<file path="src/rtl/updi_mem_access_ctrl.sv">
// -----------------------------------------------------------------------------
// updi_mem_access_ctrl
//
// Sequences single-byte UPDI data-space accesses. A write is issued as STS and
// a read as LDS. The block accepts one request at a time, drives the
// instruction, payload and tx/rx control ports of updi_interface, sinks its rx
// FIFO output port, and returns one response strobe with a status code for
// every accepted request.
//
// Ports
//   clk, rst                  clock, asynchronous active-high reset
//   req_valid/req_ready       request handshake
//   req_write                 1 = STS (write), 0 = LDS (read)
//   req_addr, req_wdata       16-bit data-space address, write byte
//   rsp_valid                 one-cycle response strobe
//   rsp_rdata                 read byte (0 for writes and for any error)
//   rsp_status                00 ok, 01 ack error, 10 rx timeout/short,
//                             11 watchdog
//   instr_converter_en, instruction, size_a, size_b, ptr, size_c, cs_addr, sib
//                             instruction fields towards updi_interface
//   data, data_len, wait_ack_after
//                             tx payload buffer, its length, ACK-wait mask
//   tx_start / tx_ready, tx_done
//                             transmit request level and its handshake/done
//   rx_n_bytes, rx_start / rx_ready, rx_done, rx_timeout, ack_error
//                             receive request and completion/status inputs
//   rx_data, rx_wr_en, rx_full
//                             rx FIFO port of updi_interface (never full here)
// -----------------------------------------------------------------------------
module updi_mem_access_ctrl #(
    parameter int MAX_DATA_SIZE  = 16,
    parameter int DATA_ADDR_BITS = $clog2(MAX_DATA_SIZE),
    parameter int WATCHDOG_CLKS  = 4096
) (
    input  logic                      clk,
    input  logic                      rst,

    input  logic                      req_valid,
    output logic                      req_ready,
    input  logic                      req_write,
    input  logic [15:0]               req_addr,
    input  logic [7:0]                req_wdata,

    output logic                      rsp_valid,
    output logic [7:0]                rsp_rdata,
    output logic [1:0]                rsp_status,

    output logic                      instr_converter_en,
    output logic [2:0]                instruction,
    output logic [1:0]                size_a,
    output logic [1:0]                size_b,
    output logic [1:0]                ptr,
    output logic [1:0]                size_c,
    output logic [3:0]                cs_addr,
    output logic                      sib,

    output logic [7:0]                data [MAX_DATA_SIZE],
    output logic [DATA_ADDR_BITS:0]   data_len,
    output logic [MAX_DATA_SIZE-1:0]  wait_ack_after,

    output logic                      tx_start,
    input  logic                      tx_ready,
    input  logic                      tx_done,

    output logic [DATA_ADDR_BITS-1:0] rx_n_bytes,
    output logic                      rx_start,
    input  logic                      rx_ready,
    input  logic                      rx_done,
    input  logic                      rx_timeout,
    input  logic                      ack_error,

    input  logic [7:0]                rx_data,
    input  logic                      rx_wr_en,
    output logic                      rx_full
);

    // UPDI opcode field values understood by updi_interface.
    localparam logic [2:0] OP_LDS = 3'b000;
    localparam logic [2:0] OP_STS = 3'b010;

    localparam logic [1:0] ST_OK      = 2'b00;
    localparam logic [1:0] ST_ACK_ERR = 2'b01;
    localparam logic [1:0] ST_RX_ERR  = 2'b10;
    localparam logic [1:0] ST_WDOG    = 2'b11;

    localparam logic [15:0] WD_LAST = 16'(WATCHDOG_CLKS - 1);

    // Address bytes are followed by the data byte on STS; the interface must
    // wait for an ACK after the address phase and after the data byte.
    localparam logic [MAX_DATA_SIZE-1:0] WRITE_ACK_MASK =
        {{(MAX_DATA_SIZE-3){1'b0}}, 3'b110};

    typedef enum logic [2:0] {
        IDLE,
        LOAD,
        TX_START,
        TX_WAIT,
        RX_START,
        RX_WAIT,
        RESP
    } state_t;

    state_t      state_reg;
    state_t      state_next;

    logic        is_write_reg;
    logic [15:0] addr_reg;
    logic [7:0]  wdata_reg;
    logic        ack_err_reg;
    logic        got_byte_reg;
    logic [7:0]  rbyte_reg;
    logic [15:0] wd_count_reg;
    logic [7:0]  pay0_reg;
    logic [7:0]  pay1_reg;
    logic [7:0]  pay2_reg;

    // In IDLE the request bus itself is used, so the instruction and payload
    // outputs are already valid in the LOAD cycle that follows acceptance.
    logic        write_sel;
    logic [15:0] addr_sel;
    logic [7:0]  wdata_sel;

    logic        ack_err_next;
    logic        got_byte_next;
    logic [7:0]  rbyte_next;
    logic [1:0]  status_next;
    logic [7:0]  rdata_next;
    logic        wd_expired;
    logic        wd_counting;
    logic        cmd_active_next;

    assign write_sel = (state_reg == IDLE) ? req_write : is_write_reg;
    assign addr_sel  = (state_reg == IDLE) ? req_addr  : addr_reg;
    assign wdata_sel = (state_reg == IDLE) ? req_wdata : wdata_reg;

    assign wd_expired  = (wd_count_reg == WD_LAST);
    assign wd_counting = (state_reg == TX_START) || (state_reg == TX_WAIT) ||
                         (state_reg == RX_START) || (state_reg == RX_WAIT);

    assign cmd_active_next = (state_next == LOAD)     || (state_next == TX_START) ||
                             (state_next == TX_WAIT)  || (state_next == RX_START) ||
                             (state_next == RX_WAIT);

    // Fixed instruction fields: 16-bit address, byte data, direct addressing.
    assign size_b  = 2'b00;
    assign ptr     = 2'b00;
    assign size_c  = 2'b00;
    assign cs_addr = 4'h0;
    assign sib     = 1'b0;
    assign rx_full = 1'b0;

    always_comb begin
        for (int i = 0; i < MAX_DATA_SIZE; i++) begin
            data[i] = 8'h00;
        end
        data[0] = pay0_reg;
        data[1] = pay1_reg;
        data[2] = pay2_reg;
    end

    // Next-state and response decode. status_next/rdata_next are non-zero
    // only on the transition into RESP, so the registered response fields
    // read as zero in every other cycle.
    always_comb begin
        state_next    = state_reg;
        ack_err_next  = ack_err_reg;
        got_byte_next = got_byte_reg;
        rbyte_next    = rbyte_reg;
        status_next   = ST_OK;
        rdata_next    = 8'h00;

        case (state_reg)
            IDLE: begin
                ack_err_next  = 1'b0;
                got_byte_next = 1'b0;
                rbyte_next    = 8'h00;
                if (req_valid) begin
                    state_next = LOAD;
                end
            end

            LOAD: begin
                state_next = TX_START;
            end

            TX_START: begin
                if (wd_expired) begin
                    state_next  = RESP;
                    status_next = ST_WDOG;
                end else if (tx_ready) begin
                    state_next = TX_WAIT;
                end
            end

            TX_WAIT: begin
                // An ACK error in the same cycle as tx_done still counts.
                ack_err_next = ack_err_reg | ack_error;
                if (wd_expired) begin
                    state_next  = RESP;
                    status_next = ST_WDOG;
                end else if (tx_done) begin
                    if (ack_err_next) begin
                        state_next  = RESP;
                        status_next = ST_ACK_ERR;
                    end else if (is_write_reg) begin
                        state_next  = RESP;
                        status_next = ST_OK;
                    end else begin
                        state_next = RX_START;
                    end
                end
            end

            RX_START: begin
                if (wd_expired) begin
                    state_next  = RESP;
                    status_next = ST_WDOG;
                end else if (rx_ready) begin
                    state_next = RX_WAIT;
                end
            end

            RX_WAIT: begin
                // Only the first byte is kept; a byte alongside rx_done counts.
                if (rx_wr_en && !got_byte_reg) begin
                    got_byte_next = 1'b1;
                    rbyte_next    = rx_data;
                end
                if (wd_expired) begin
                    state_next  = RESP;
                    status_next = ST_WDOG;
                end else if (rx_timeout) begin
                    state_next  = RESP;
                    status_next = ST_RX_ERR;
                end else if (rx_done) begin
                    state_next = RESP;
                    if (got_byte_next) begin
                        status_next = ST_OK;
                        rdata_next  = rbyte_next;
                    end else begin
                        status_next = ST_RX_ERR;
                    end
                end
            end

            RESP: begin
                state_next = IDLE;
            end

            default: begin
                state_next = IDLE;
            end
        endcase
    end

    // All outputs are registered from the next state so they change in step
    // with the state register.
    always_ff @(posedge clk or posedge rst) begin
        if (rst) begin
            state_reg          <= IDLE;
            is_write_reg       <= 1'b0;
            addr_reg           <= 16'h0000;
            wdata_reg          <= 8'h00;
            ack_err_reg        <= 1'b0;
            got_byte_reg       <= 1'b0;
            rbyte_reg          <= 8'h00;
            wd_count_reg       <= 16'h0000;
            req_ready          <= 1'b1;
            rsp_valid          <= 1'b0;
            rsp_status         <= 2'b00;
            rsp_rdata          <= 8'h00;
            instr_converter_en <= 1'b0;
            instruction        <= 3'b000;
            size_a             <= 2'b00;
            pay0_reg           <= 8'h00;
            pay1_reg           <= 8'h00;
            pay2_reg           <= 8'h00;
            data_len           <= '0;
            wait_ack_after     <= '0;
            tx_start           <= 1'b0;
            rx_start           <= 1'b0;
            rx_n_bytes         <= '0;
        end else begin
            state_reg    <= state_next;
            is_write_reg <= write_sel;
            addr_reg     <= addr_sel;
            wdata_reg    <= wdata_sel;
            ack_err_reg  <= ack_err_next;
            got_byte_reg <= got_byte_next;
            rbyte_reg    <= rbyte_next;

            if (state_next != state_reg) begin
                wd_count_reg <= 16'h0000;
            end else if (wd_counting) begin
                wd_count_reg <= wd_count_reg + 16'h0001;
            end

            req_ready  <= (state_next == IDLE);
            rsp_valid  <= (state_next == RESP);
            rsp_status <= status_next;
            rsp_rdata  <= rdata_next;

            instr_converter_en <= cmd_active_next;
            instruction        <= cmd_active_next ? (write_sel ? OP_STS : OP_LDS) : 3'b000;
            size_a             <= cmd_active_next ? 2'b01 : 2'b00;

            pay0_reg       <= cmd_active_next ? addr_sel[7:0]  : 8'h00;
            pay1_reg       <= cmd_active_next ? addr_sel[15:8] : 8'h00;
            pay2_reg       <= (cmd_active_next && write_sel) ? wdata_sel : 8'h00;
            data_len       <= cmd_active_next ?
                              (write_sel ? (DATA_ADDR_BITS+1)'(3) : (DATA_ADDR_BITS+1)'(2)) : '0;
            wait_ack_after <= (cmd_active_next && write_sel) ? WRITE_ACK_MASK : '0;

            // Start levels are high exactly while their start state lasts.
            tx_start   <= (state_next == TX_START);
            rx_start   <= (state_next == RX_START);
            rx_n_bytes <= ((state_next == RX_START) || (state_next == RX_WAIT)) ?
                          DATA_ADDR_BITS'(1) : '0;
        end
    end

endmodule
</file>
<file path="config.mk">
export PLATFORM = ihp-sg13g2
export DESIGN_NAME = updi_mem_access_ctrl
export DESIGN_NICKNAME = d
export VERILOG_FILES = /design/src/rtl/updi_mem_access_ctrl.sv
export SDC_FILE = /design/constraint.sdc
export NUM_CORES = 1
export LEC_CHECK = 0
export BUFFER_PORTS_ARGS = -buffer_cell sg13g2_buf_1
export CORE_AREA = 20 20 158 161
export CTS_CLUSTER_SIZE = 8
export DETAILED_ROUTE_END_ITERATION = 12
export DIE_AREA = 0 0 178 181
export HOLD_SLACK_MARGIN = 0.03
export PLACE_DENSITY = 0.76
export SLEW_MARGIN = 20
export SYNTH_ARGS = -nofsm -noshare
export SYNTH_HDL_FRONTEND = slang
export SYNTH_SLANG_ARGS = --single-unit
</file>
<file path="constraint.sdc">
create_clock -name clk -period 2.1 [get_ports clk]
set_input_delay 0 -clock clk [delete_from_list [all_inputs] [get_ports clk]]
set_output_delay 0 -clock clk [all_outputs]
set_load 0.02 [all_outputs]
</file>
==> results of run 1 <==
[power groups by stage]
stage                     combinational (mW)  sequential (mW)  clock, mW
after floorplan                         1.15             3.52          0
after global placement                  1.60             3.40          0
after detailed placement                1.65             3.43          0
after CTS                               1.71             3.40       1.02
after global routing                    1.89             3.43       1.08
final                                   1.73             3.40      0.996
[routing by layer]
metal,vias up,share of wire,global-route usage
Metal5,-,0,0
Metal1,1785,-,-
Metal3,76,0.51,0.134
Metal4,0,0.017,0
Metal2,1587,0.47,0.173
[cell families after synthesis]
family | Yosys count | synth area share
buf+inv | 179 | 0.152
simple gates | 130 | 0.142
flops | 95 | 0.555
compound gates | 55 | 0.0653
mux | 25 | 0.0541
xor+xnor | 18 | 0.0311
other cells | 1 | 0.000865
[path summary, 6_finish.rpt]
check	start	end	slack [ns]	cells past startpoint
worst max-delay path	state_reg[2]	rsp_status[0]	0.28	7
worst min register to register	rbyte_reg[3]	rbyte_reg[3]	0.29	2
worst max register to register	state_reg[2]	rsp_status[0]	0.28	7
max in group asynchronous	rst	req_ready	1.43	5
worst min-delay path	tx_ready	wd_count_reg[10]	0.05	4
min in group asynchronous	rst	wdata_reg[2]	0.11	3
[tightest hold or removal path, stage by stage]
cell	delay [ns]
buf_1	0.07
a221oi_1	0.10
a21oi_1	0.09
a21oi_1	0.08
[cells in the final DEF, fill, tap and decap left out, types with 2 or more instances in the layout]
cell           Yosys  layout
tielo              1     139
buf_1            156     126
dfrbpq_1          95      95
dlygate4sd3_1      0      39
nor2b_1           29      29
o21ai_1           25      25
mux2_1            25      25
nand2_1           24      24
a21oi_1           20      20
inv_1             18      19
nand3_1           17      17
buf_8              0      16
nor4_1            13      13
nor2_1            11      11
xor2_1            10      10
and2_1             8       8
xnor2_1            8       8
nor3_1             8       8
nand4_1            6       6
a221oi_1           6       6
nand2b_1           4       4
and3_1             3       3
a21o_1             3       3
and4_1             2       2
nor2_2             2       2
[through the flow]
| stage | std cells | instance area (µm²) | utilization | hold WS, ns | setup slack, ns |
|---|---|---|---|---|---|
| after floorplan | 641 | 9390 | - | 0.106 | 0.254 |
| after global placement | 605 | 9120 | 0.487 | 0.183 | 0.546 |
| after detailed placement | 606 | 9130 | 0.487 | 0.187 | 0.382 |
| after CTS | 663 | 10200 | 0.542 | 0.0452 | 0.308 |
| after global routing | 663 | 10200 | 0.542 | 0.0706 | 0.211 |
| final | 663 | 10200 | 0.542 | 0.0528 | 0.282 |
[repair_timing]
item | in CTS | in global routing
endpoints found under the hold margin | 70 | 0
setup buffers | 0 | 0
hold buffers | 39 | 0
[cell type report]
cell class                 count  area share
tie                          139      0.0992
clock inverter                 1    0.000536
multi-input combinational    228       0.242
inverter                      18     0.00964
sequential                    95       0.458
timing repair buffer         165       0.153
clock buffer                  17      0.0386
==> flow_metrics.py, run 1 <==
metrics = {
    "run_status": {
        "status": "finished, violations left",
        "violations": "max-fanout violations",
    },
    "clocking": {
        "cts-resized-gates": 0,
        "clk_latency_ns": 0.33,
        "root_buffer": "buf_4",
        "cts_tree": "done",
        "numCtsBuffers": 17,
        "htree_levels": 4,
        "path_clk_slew_ns": 0.04,
        "cts_buffer_depth": 2,
        "clock_sinks": 95,
    },
    "routing": {
        "wl_per_cell_um": 27.7,
        "metal2Wirelength_um": 8720,
        "drt-total-wl_um": 18400,
        "viasPerCell": 5.20,
        "drtAntennaViolNets": 0,
        "drc": 0,
        "drtIter0Drc": 142,
        "dr_wl_metal4_um": 312,
        "first_pass_iters": 4,
        "vias": 3448,
        "wl_metal3_um": 9340,
    },
    "logic_synthesis": {
        "synth_common_cells": "156 x buf_1, 95 x dfrbpq_1, 29 x nor2b_1",
        "avgSynthCellArea_um2": 16.7,
        "netlist_instances": 503,
        "synth_most_common_cell": "buf_1",
        "synth_top_cell_by_area": "dfrbpq_1",
        "yosys-top-cells-area": "dfrbpq_1 55%, buf_1 13%, mux2_1 5.4%, nor2b_1 3.1%, o21ai_1 2.7%",
        "yosys.area.top_type_share": 0.555,
        "synth_area_um2": 8390,
        "synth_seq_area_share": 0.555,
        "ys_ff_latch": 95,
        "ys_types": 28,
        "ys.flop_type": "dfrbpq_1",
        "ys_warn_count": 1,
    },
    "power_and_ir_drop": {
        "p_int_mw": 4.52,
        "power_mw": 6.13,
        "power.density_nw_per_um2": 603,
        "clkPwrFrac": 0.162,
        "combPwrFrac": 0.283,
        "leakage_nw": 600,
        "power.switching_mw": 1.61,
        "peakVddDrop_mv": 7.28,
        "power_frac_seq": 0.555,
        "switching_share": 0.262,
    },
    "layout": {
        "multi_input_area_um2": 2450,
        "antennaDiodeCount": 0,
        "fillers": 961,
        "syn_to_final_growth_pct": 21.1,
        "nets": 707,
        "layout-drive-gt1-share": 0.0317,
        "ff_latch_area_um2": 4650,
    },
    "worst_setup_path": {
        "crit_family": "simple AND/OR/NAND/NOR gates",
        "critical_path.max_stage_delay_ns": 0.38,
        "critPathMaxFanout": 8,
        "critPathRequiredTime_ns": 2.32,
        "cp_cell_sequence": "buf_1 > xnor2_1 > nor3_2 > and2_1 > nand2_1 > o21ai_1 > dlygate4sd3_1",
        "cp-start-kind": "register",
        "crit_buf_inv": 2,
        "endpoint_kind": "register",
        "cp.arrival_ns": 2.04,
        "crit_type": "register to register",
        "cp_slowest_cell": "dlygate4sd3_1",
    },
    "timing": {
        "tightest_slew_ns": 0.401,
        "finClkSkew_ns": 0.00404,
        "fin_tns_setup_ns": 0,
        "period_minus_slack_ns": 1.82,
        "slew_headroom": 0.840,
        "rsz0062_at_grt": "false",
        "fin_crit_sh": 0.866,
        "drv_fanout": 1,
        "setup_violations": 0,
        "clock.fmax_mhz": 550,
        "hold_viol": 0,
        "slew_violations": 0,
    },
    "die": {
        "row_count": 36,
        "n_tap_cell": 0,
        "die_w_um": 178,
        "coreArea_um2": 18700,
        "die-height_um": 181,
        "io-pin-count": 228,
        "dieArea_um2": 32200,
        "start_util": 0.448,
    },
    "hold_path": {
        "hold_path.class": "primary input to register",
    },
    "placed_design": {
        "hpwl_um": 14600,
        "gp_congestion": 0.632,
        "numPortBuffers": 88,
    },
    "grt": {
        "grt_pass1_vias": 3673,
        "grt-ovfl-total": 0,
        "grt_max_degree": 17,
        "grt_use_total": 0.0758,
        "antenna_found_initial": 0,
        "grt_pass1_wl_um": 27200,
    },
    "flow_run": {
        "maxCapViolations": 0,
    },
}
Note: power is estimated with default switching activity, not from simulation.
==> run 2, diff against run 1 <==
REMOVE_ABC_BUFFERS = 1   (was not set)
==> run 2 against run 1 <==
Clock power about the same. The run still ends with max-fanout violations unresolved. Clock-buffer cell count is the same. Die area did not move. Global-route usage down 0.092 points. Maximum frequency fell by 5.3%. Highest routed layer unchanged. Largest cell class unchanged. Critical path depth grew 1. Clock skew increased by 0.0021 ns.
==> flow_metrics.py, run 2 (synthesis results as in run 1) <==
metrics = {
    "run_status": {
        "status": "finished, violations left",
        "violations": "max-fanout violations",
    },
    "grt": {
        "antenna_found_initial": 0,
        "grt-ovfl-total": 0,
        "grt_max_degree": 17,
        "grt_pass1_vias": 3736,
        "grt_pass1_wl_um": 26900,
        "grt_use_total": 0.0749,
    },
    "clocking": {
        "path_clk_slew_ns": 0.04,
        "clock_sinks": 95,
        "cts-resized-gates": 0,
        "cts_tree": "done",
        "ctsHoldBuffers": 41,
        "clk_latency_ns": 0.33,
        "numCtsBuffers": 17,
        "root_buffer": "buf_4",
        "cts_buffer_depth": 2,
        "htree_levels": 4,
        "cts_setup_buffers": 0,
    },
    "layout": {
        "most-common-layout-cells": "139 x tielo, 124 x buf_1, 95 x dfrbpq_1",
        "layout-drive-gt1-share": 0.0317,
        "antennaDiodeCount": 0,
        "fillers": 980,
        "instances_no_fill": 663,
        "syn_to_final_growth_pct": 21.3,
        "mostFrequentLayoutCell": "tielo",
        "nets": 707,
        "stdcell_area_um2": 10200,
    },
    "die": {
        "row_count": 36,
        "n_tap_cell": 0,
        "die_w_um": 178,
        "start_util": 0.448,
        "io-pin-count": 228,
        "dieArea_um2": 32200,
        "coreArea_um2": 18700,
        "die-height_um": 181,
    },
    "timing": {
        "rsz0062_at_grt": "false",
        "period_minus_slack_ns": 1.92,
        "setup_violations": 0,
        "fin_crit_sh": 0.915,
        "clock.fmax_mhz": 521,
        "slew_headroom": 0.835,
        "hold_viol": 0,
        "finClkSkew_ns": 0.00614,
        "slew_violations": 0,
        "tightest_slew_ns": 0.415,
        "drv_fanout": 1,
    },
    "worst_setup_path": {
        "cp_cell_sequence": "buf_1 > buf_1 > xnor2_1 > nor3_2 > and2_1 > nand2_1 > o21ai_1 > dlygate4sd3_1",
        "endpoint_kind": "register",
        "critPathMaxFanout": 7,
        "crit_type": "register to register",
        "crit_family": "buffers and inverters",
        "critPathRequiredTime_ns": 2.32,
        "crit_top_cell": "buf_1",
        "critical_path.max_stage_delay_ns": 0.38,
        "crit_buf_inv": 3,
        "cp-start-kind": "register",
        "cp.arrival_ns": 2.14,
        "cp_slowest_cell": "dlygate4sd3_1",
    },
    "placed_design": {
        "dpl-instance-area_um2": 9120,
        "place_inst": 604,
        "hpwl_um": 14300,
        "gp_congestion": 0.630,
        "numPortBuffers": 88,
    },
    "routing": {
        "first_pass_iters": 4,
        "drt-total-wl_um": 18200,
        "wl_per_cell_um": 27.4,
        "drtIter0Drc": 190,
        "drc": 0,
        "drtAntennaViolNets": 0,
        "vias": 3408,
        "viasPerCell": 5.14,
    },
    "power_and_ir_drop": {
        "peakVddDrop_mv": 8.18,
        "power.density_nw_per_um2": 600,
        "power_mw": 6.11,
        "leakage_nw": 599,
    },
    "hold_path": {
        "hold_path.class": "primary input to register",
    },
    "flow_run": {
        "maxCapViolations": 0,
    },
}
[run 2: changes by cell type in the layout (fill, tap and decap cells not counted)]
cell and change:
dlygate4sd3_1 +2, buf_1 -2
[run 2: worst paths after layout]
check,start,cells past startpoint,endpoint,slack [ns]
max,state_reg[1],8,rsp_status[0],0.18
min,tx_ready,4,wd_count_reg[0],0.06
max reg2reg,state_reg[1],8,rsp_status[0],0.18
min reg2reg,rbyte_reg[5],2,rbyte_reg[5],0.29
max in group asynchronous,rst,6,rbyte_reg[3],1.02
min in group asynchronous,rst,3,is_write_reg,0.38
[run 2: area by class of cell]
| cell class | count | area, µm² | share of cell area |
|---|---|---|---|
| clock buffers | 17 | 392 | 0.0385 |
| clock inverters | 1 | 5.44 | 0.000535 |
| inverters | 18 | 98.0 | 0.00962 |
| multi-input cells | 228 | 2450 | 0.241 |
| flip-flops and latches | 95 | 4650 | 0.457 |
| tie cells | 139 | 1010 | 0.0991 |
| repair buffers | 165 | 1570 | 0.154 |
[run 2: worst reg2reg max path: cells and delay by family, from the launching register on]
family,cells,stage delay (ns)
AOI/OAI and AO/OA,1,0.07
xor gates and xnor gates,1,0.23
buffers and inverters,3,0.71
DFF,1,0.23
and+or+nand+nor,3,0.58
[run 2: where the power goes]
part	internal [mW]	total, mW	switching (mW)
logic	0.681	1.70	1.02
clock network	0.575	0.998	0.423
registers	3.26	3.41	0.146
total	4.52	6.11	1.59
[run 2: layer usage]
layer	global-route usage	up-vias	share of wire	routed length, µm
Metal3	0.140	67	0.54	9900
Metal2	0.161	1557	0.44	7980
Metal5	0	-	0	0
Metal4	0	0	0.017	305
Metal1	-	1784	-	-
[run 2: per-stage QoR]
step                      hold WS, ns  setup TNS [ns]   util  worst slack, ns
after floorplan                 0.105          -10.54      -           -0.543
after global placement          0.186               0  0.486            0.515
after detailed placement        0.186               0  0.486            0.448
after CTS                      0.0398               0  0.543            0.191
after global routing           0.0336               0  0.543           0.0642
final                          0.0565               0  0.543            0.179
==> run 3, diff against run 2 <==
ABC_AREA = 1   (was not set)
CORE_AREA = 20 20 165 168   (was 20 20 158 161)
DIE_AREA = 0 0 185 188   (was 0 0 178 181)
PLACE_DENSITY = 0.68   (was 0.76)
==> run 3 against run 2 <==
The flow still finishes with violations (max-fanout violations). Sequential power is 1% higher. Global-route usage is 0.87 points lower. Worst setup slack better by 0.18 ns. Final cell count is 3.9% higher. First-iteration DRC count is 44% lower. Non-clock buffer count stayed put. Synthesized cell count is 3.6% higher.
==> flow_metrics.py, run 3 <==
metrics = {
    "clocking": {
        "htree_levels": 4,
        "cts_buffer_depth": 2,
        "root_buffer": "buf_8",
        "clk_latency_ns": 0.31,
        "cts_tree": "done",
        "numCtsBuffers": 17,
        "clock_sinks": 95,
        "path_clk_slew_ns": 0.03,
    },
    "logic_synthesis": {
        "synth_top_cell_by_area": "dfrbpq_1",
        "ys.flop_type": "dfrbpq_1",
        "netlist_instances": 521,
        "yosys.area.top_type_share": 0.567,
        "synth_area_um2": 8200,
        "synth_common_cells": "150 x buf_1, 95 x dfrbpq_1, 48 x nor2_1",
        "synth_most_common_cell": "buf_1",
        "yosys-top-cells-area": "dfrbpq_1 57%, buf_1 13%, o21ai_1 4.5%, nor2_1 4.2%, nand2b_1 3.0%",
        "ys_types": 27,
        "avgSynthCellArea_um2": 15.7,
        "ys_warn_count": 1,
        "synth_seq_area_share": 0.567,
        "ys_ff_latch": 95,
    },
    "worst_setup_path": {
        "cp_cell_sequence": "inv_2 > nor2_2 > nor2_1 > nor2_1 > inv_1 > nor2b_1 > nand2_1 > inv_1 > nand2_1 > o21ai_1 > dlygate4sd3_1",
        "cp-start-kind": "register",
        "cp_slowest_cell": "dlygate4sd3_1",
        "crit_type": "register to register",
        "critPathRequiredTime_ns": 2.28,
        "critical_path.max_stage_delay_ns": 0.39,
        "endpoint_kind": "register",
        "crit_family": "simple AND/OR/NAND/NOR gates",
        "critPathMaxFanout": 6,
        "crit_buf_inv": 4,
        "cp.arrival_ns": 1.92,
    },
    "routing": {
        "drtIter0Drc": 106,
        "dr_wl_metal4_um": 387,
        "first_pass_iters": 4,
        "viasPerCell": 4.71,
        "vias": 3247,
        "drt-total-wl_um": 17100,
        "wl_per_cell_um": 24.9,
        "drc": 0,
        "metal2Wirelength_um": 7770,
        "drtAntennaViolNets": 0,
        "wl_metal3_um": 8980,
    },
    "placed_design": {
        "dpl-instance-area_um2": 8910,
        "numPortBuffers": 88,
        "place_inst": 623,
        "gp_congestion": 0.647,
        "hpwl_um": 13500,
    },
    "power_and_ir_drop": {
        "leakage_nw": 717,
        "combPwrFrac": 0.247,
        "p_int_mw": 5.08,
        "power.density_nw_per_um2": 653,
        "clkPwrFrac": 0.245,
        "power_frac_seq": 0.508,
        "peakVddDrop_mv": 15.5,
        "switching_share": 0.255,
        "power.switching_mw": 1.74,
    },
    "grt": {
        "grt_use_total": 0.0662,
        "grt-ovfl-total": 0,
        "grt_pass1_vias": 3679,
        "grt_max_degree": 17,
        "antenna_found_initial": 0,
        "grt_pass1_wl_um": 25500,
    },
    "layout": {
        "stdcell_area_um2": 10400,
        "nets": 733,
        "syn_to_final_growth_pct": 27.3,
        "instances_no_fill": 689,
        "layout-drive-gt1-share": 0.0653,
        "antennaDiodeCount": 0,
        "most-common-layout-cells": "139 x tielo, 115 x buf_1, 95 x dfrbpq_1",
        "fillers": 1138,
        "mostFrequentLayoutCell": "tielo",
    },
    "timing": {
        "finClkSkew_ns": 0.0194,
        "slew_violations": 0,
        "fin_tns_setup_ns": 0,
        "tightest_slew_ns": 0.316,
        "slew_headroom": 0.874,
        "period_minus_slack_ns": 1.74,
        "clock.fmax_mhz": 573,
        "rsz0062_at_grt": "false",
        "setup_violations": 0,
        "drv_fanout": 1,
        "hold_viol": 0,
        "fin_crit_sh": 0.830,
    },
    "die": {
        "start_util": 0.395,
        "io-pin-count": 228,
        "n_tap_cell": 0,
        "die-height_um": 188,
        "dieArea_um2": 34800,
        "row_count": 38,
        "coreArea_um2": 20800,
        "die_w_um": 185,
    },
    "run_status": {
        "status": "finished, violations left",
        "violations": "max-fanout violations",
    },
    "hold_path": {
        "hold_path.class": "primary input to async pin",
    },
    "flow_run": {
        "maxCapViolations": 0,
    },
}
## run 3: metrics by stage
stage	setup slack, ns	util	hold slack, ns	power, mW
2_1_floorplan	0.254	-	0.111	4.62
3_3_place_gp	0.569	0.429	0.203	5.07
3_5_place_dp	0.505	0.429	0.206	5.11
4_1_cts	0.352	0.503	0.0340	6.85
5_1_grt	0.197	0.503	0.0389	7.16
6_report	0.356	0.503	0.0338	6.82
## run 3: power groups by stage
stage,combinational [mW],sequential [mW],clock [mW]
floorplan,0.989,3.63,0
global placement,1.59,3.48,0
detailed placement,1.63,3.48,0
CTS,1.69,3.47,1.69
global route,1.90,3.50,1.76
finish,1.69,3.46,1.67
## run 3: layer usage
metal / up-vias / GRT usage / part of all wire
Metal1: 1748 / - / -
Metal5: - / 0 / 0
Metal4: 0 / 0.00330 / 0.023
Metal3: 53 / 0.123 / 0.52
Metal2: 1446 / 0.140 / 0.45
## run 3: path summary, 6_finish.rpt
| check | start | to | slack [ns] | depth (start not counted) |
|---|---|---|---|---|
| min | rst | pay0_reg[7] | 0.03 | 2 |
| max reg2reg | state_reg[2] | rsp_status[0] | 0.36 | 11 |
| min in group clk | tx_ready | state_reg[0] | 0.05 | 4 |
| max in group asynchronous | rst | rsp_rdata[6] | 1.42 | 5 |
| max | state_reg[2] | rsp_status[0] | 0.36 | 11 |
| min reg2reg | rbyte_reg[7] | rbyte_reg[7] | 0.29 | 2 |
## run 3: logic make-up (layout without fill, tap and decap cells)
kind of cell	after synthesis	after routing	share of synthesized area
mux	9	9	0.0199
simple gates	157	157	0.164
other cells	1	139	0.000885
xor+xnor	11	11	0.0195
flops	95	95	0.567
buf+inv	198	228	0.172
compound gates	50	50	0.0566
## run 3: cell type report
type                       count  area (µm²)  share of cell area
timing repair buffer         165        1640               0.157
multi-input combinational    227        2130               0.204
clock inverter                 1        5.44            0.000521
clock buffer                  17         749              0.0718
sequential                    95        4650               0.446
inverter                      45         259              0.0248
tie                          139        1010              0.0966
## run 3: what timing repair did
action,4_1_cts,5_1_grt
setup buffers,0,0
hold buffers,48,0
endpoints found under the hold margin,72,0
resized for setup,0,0
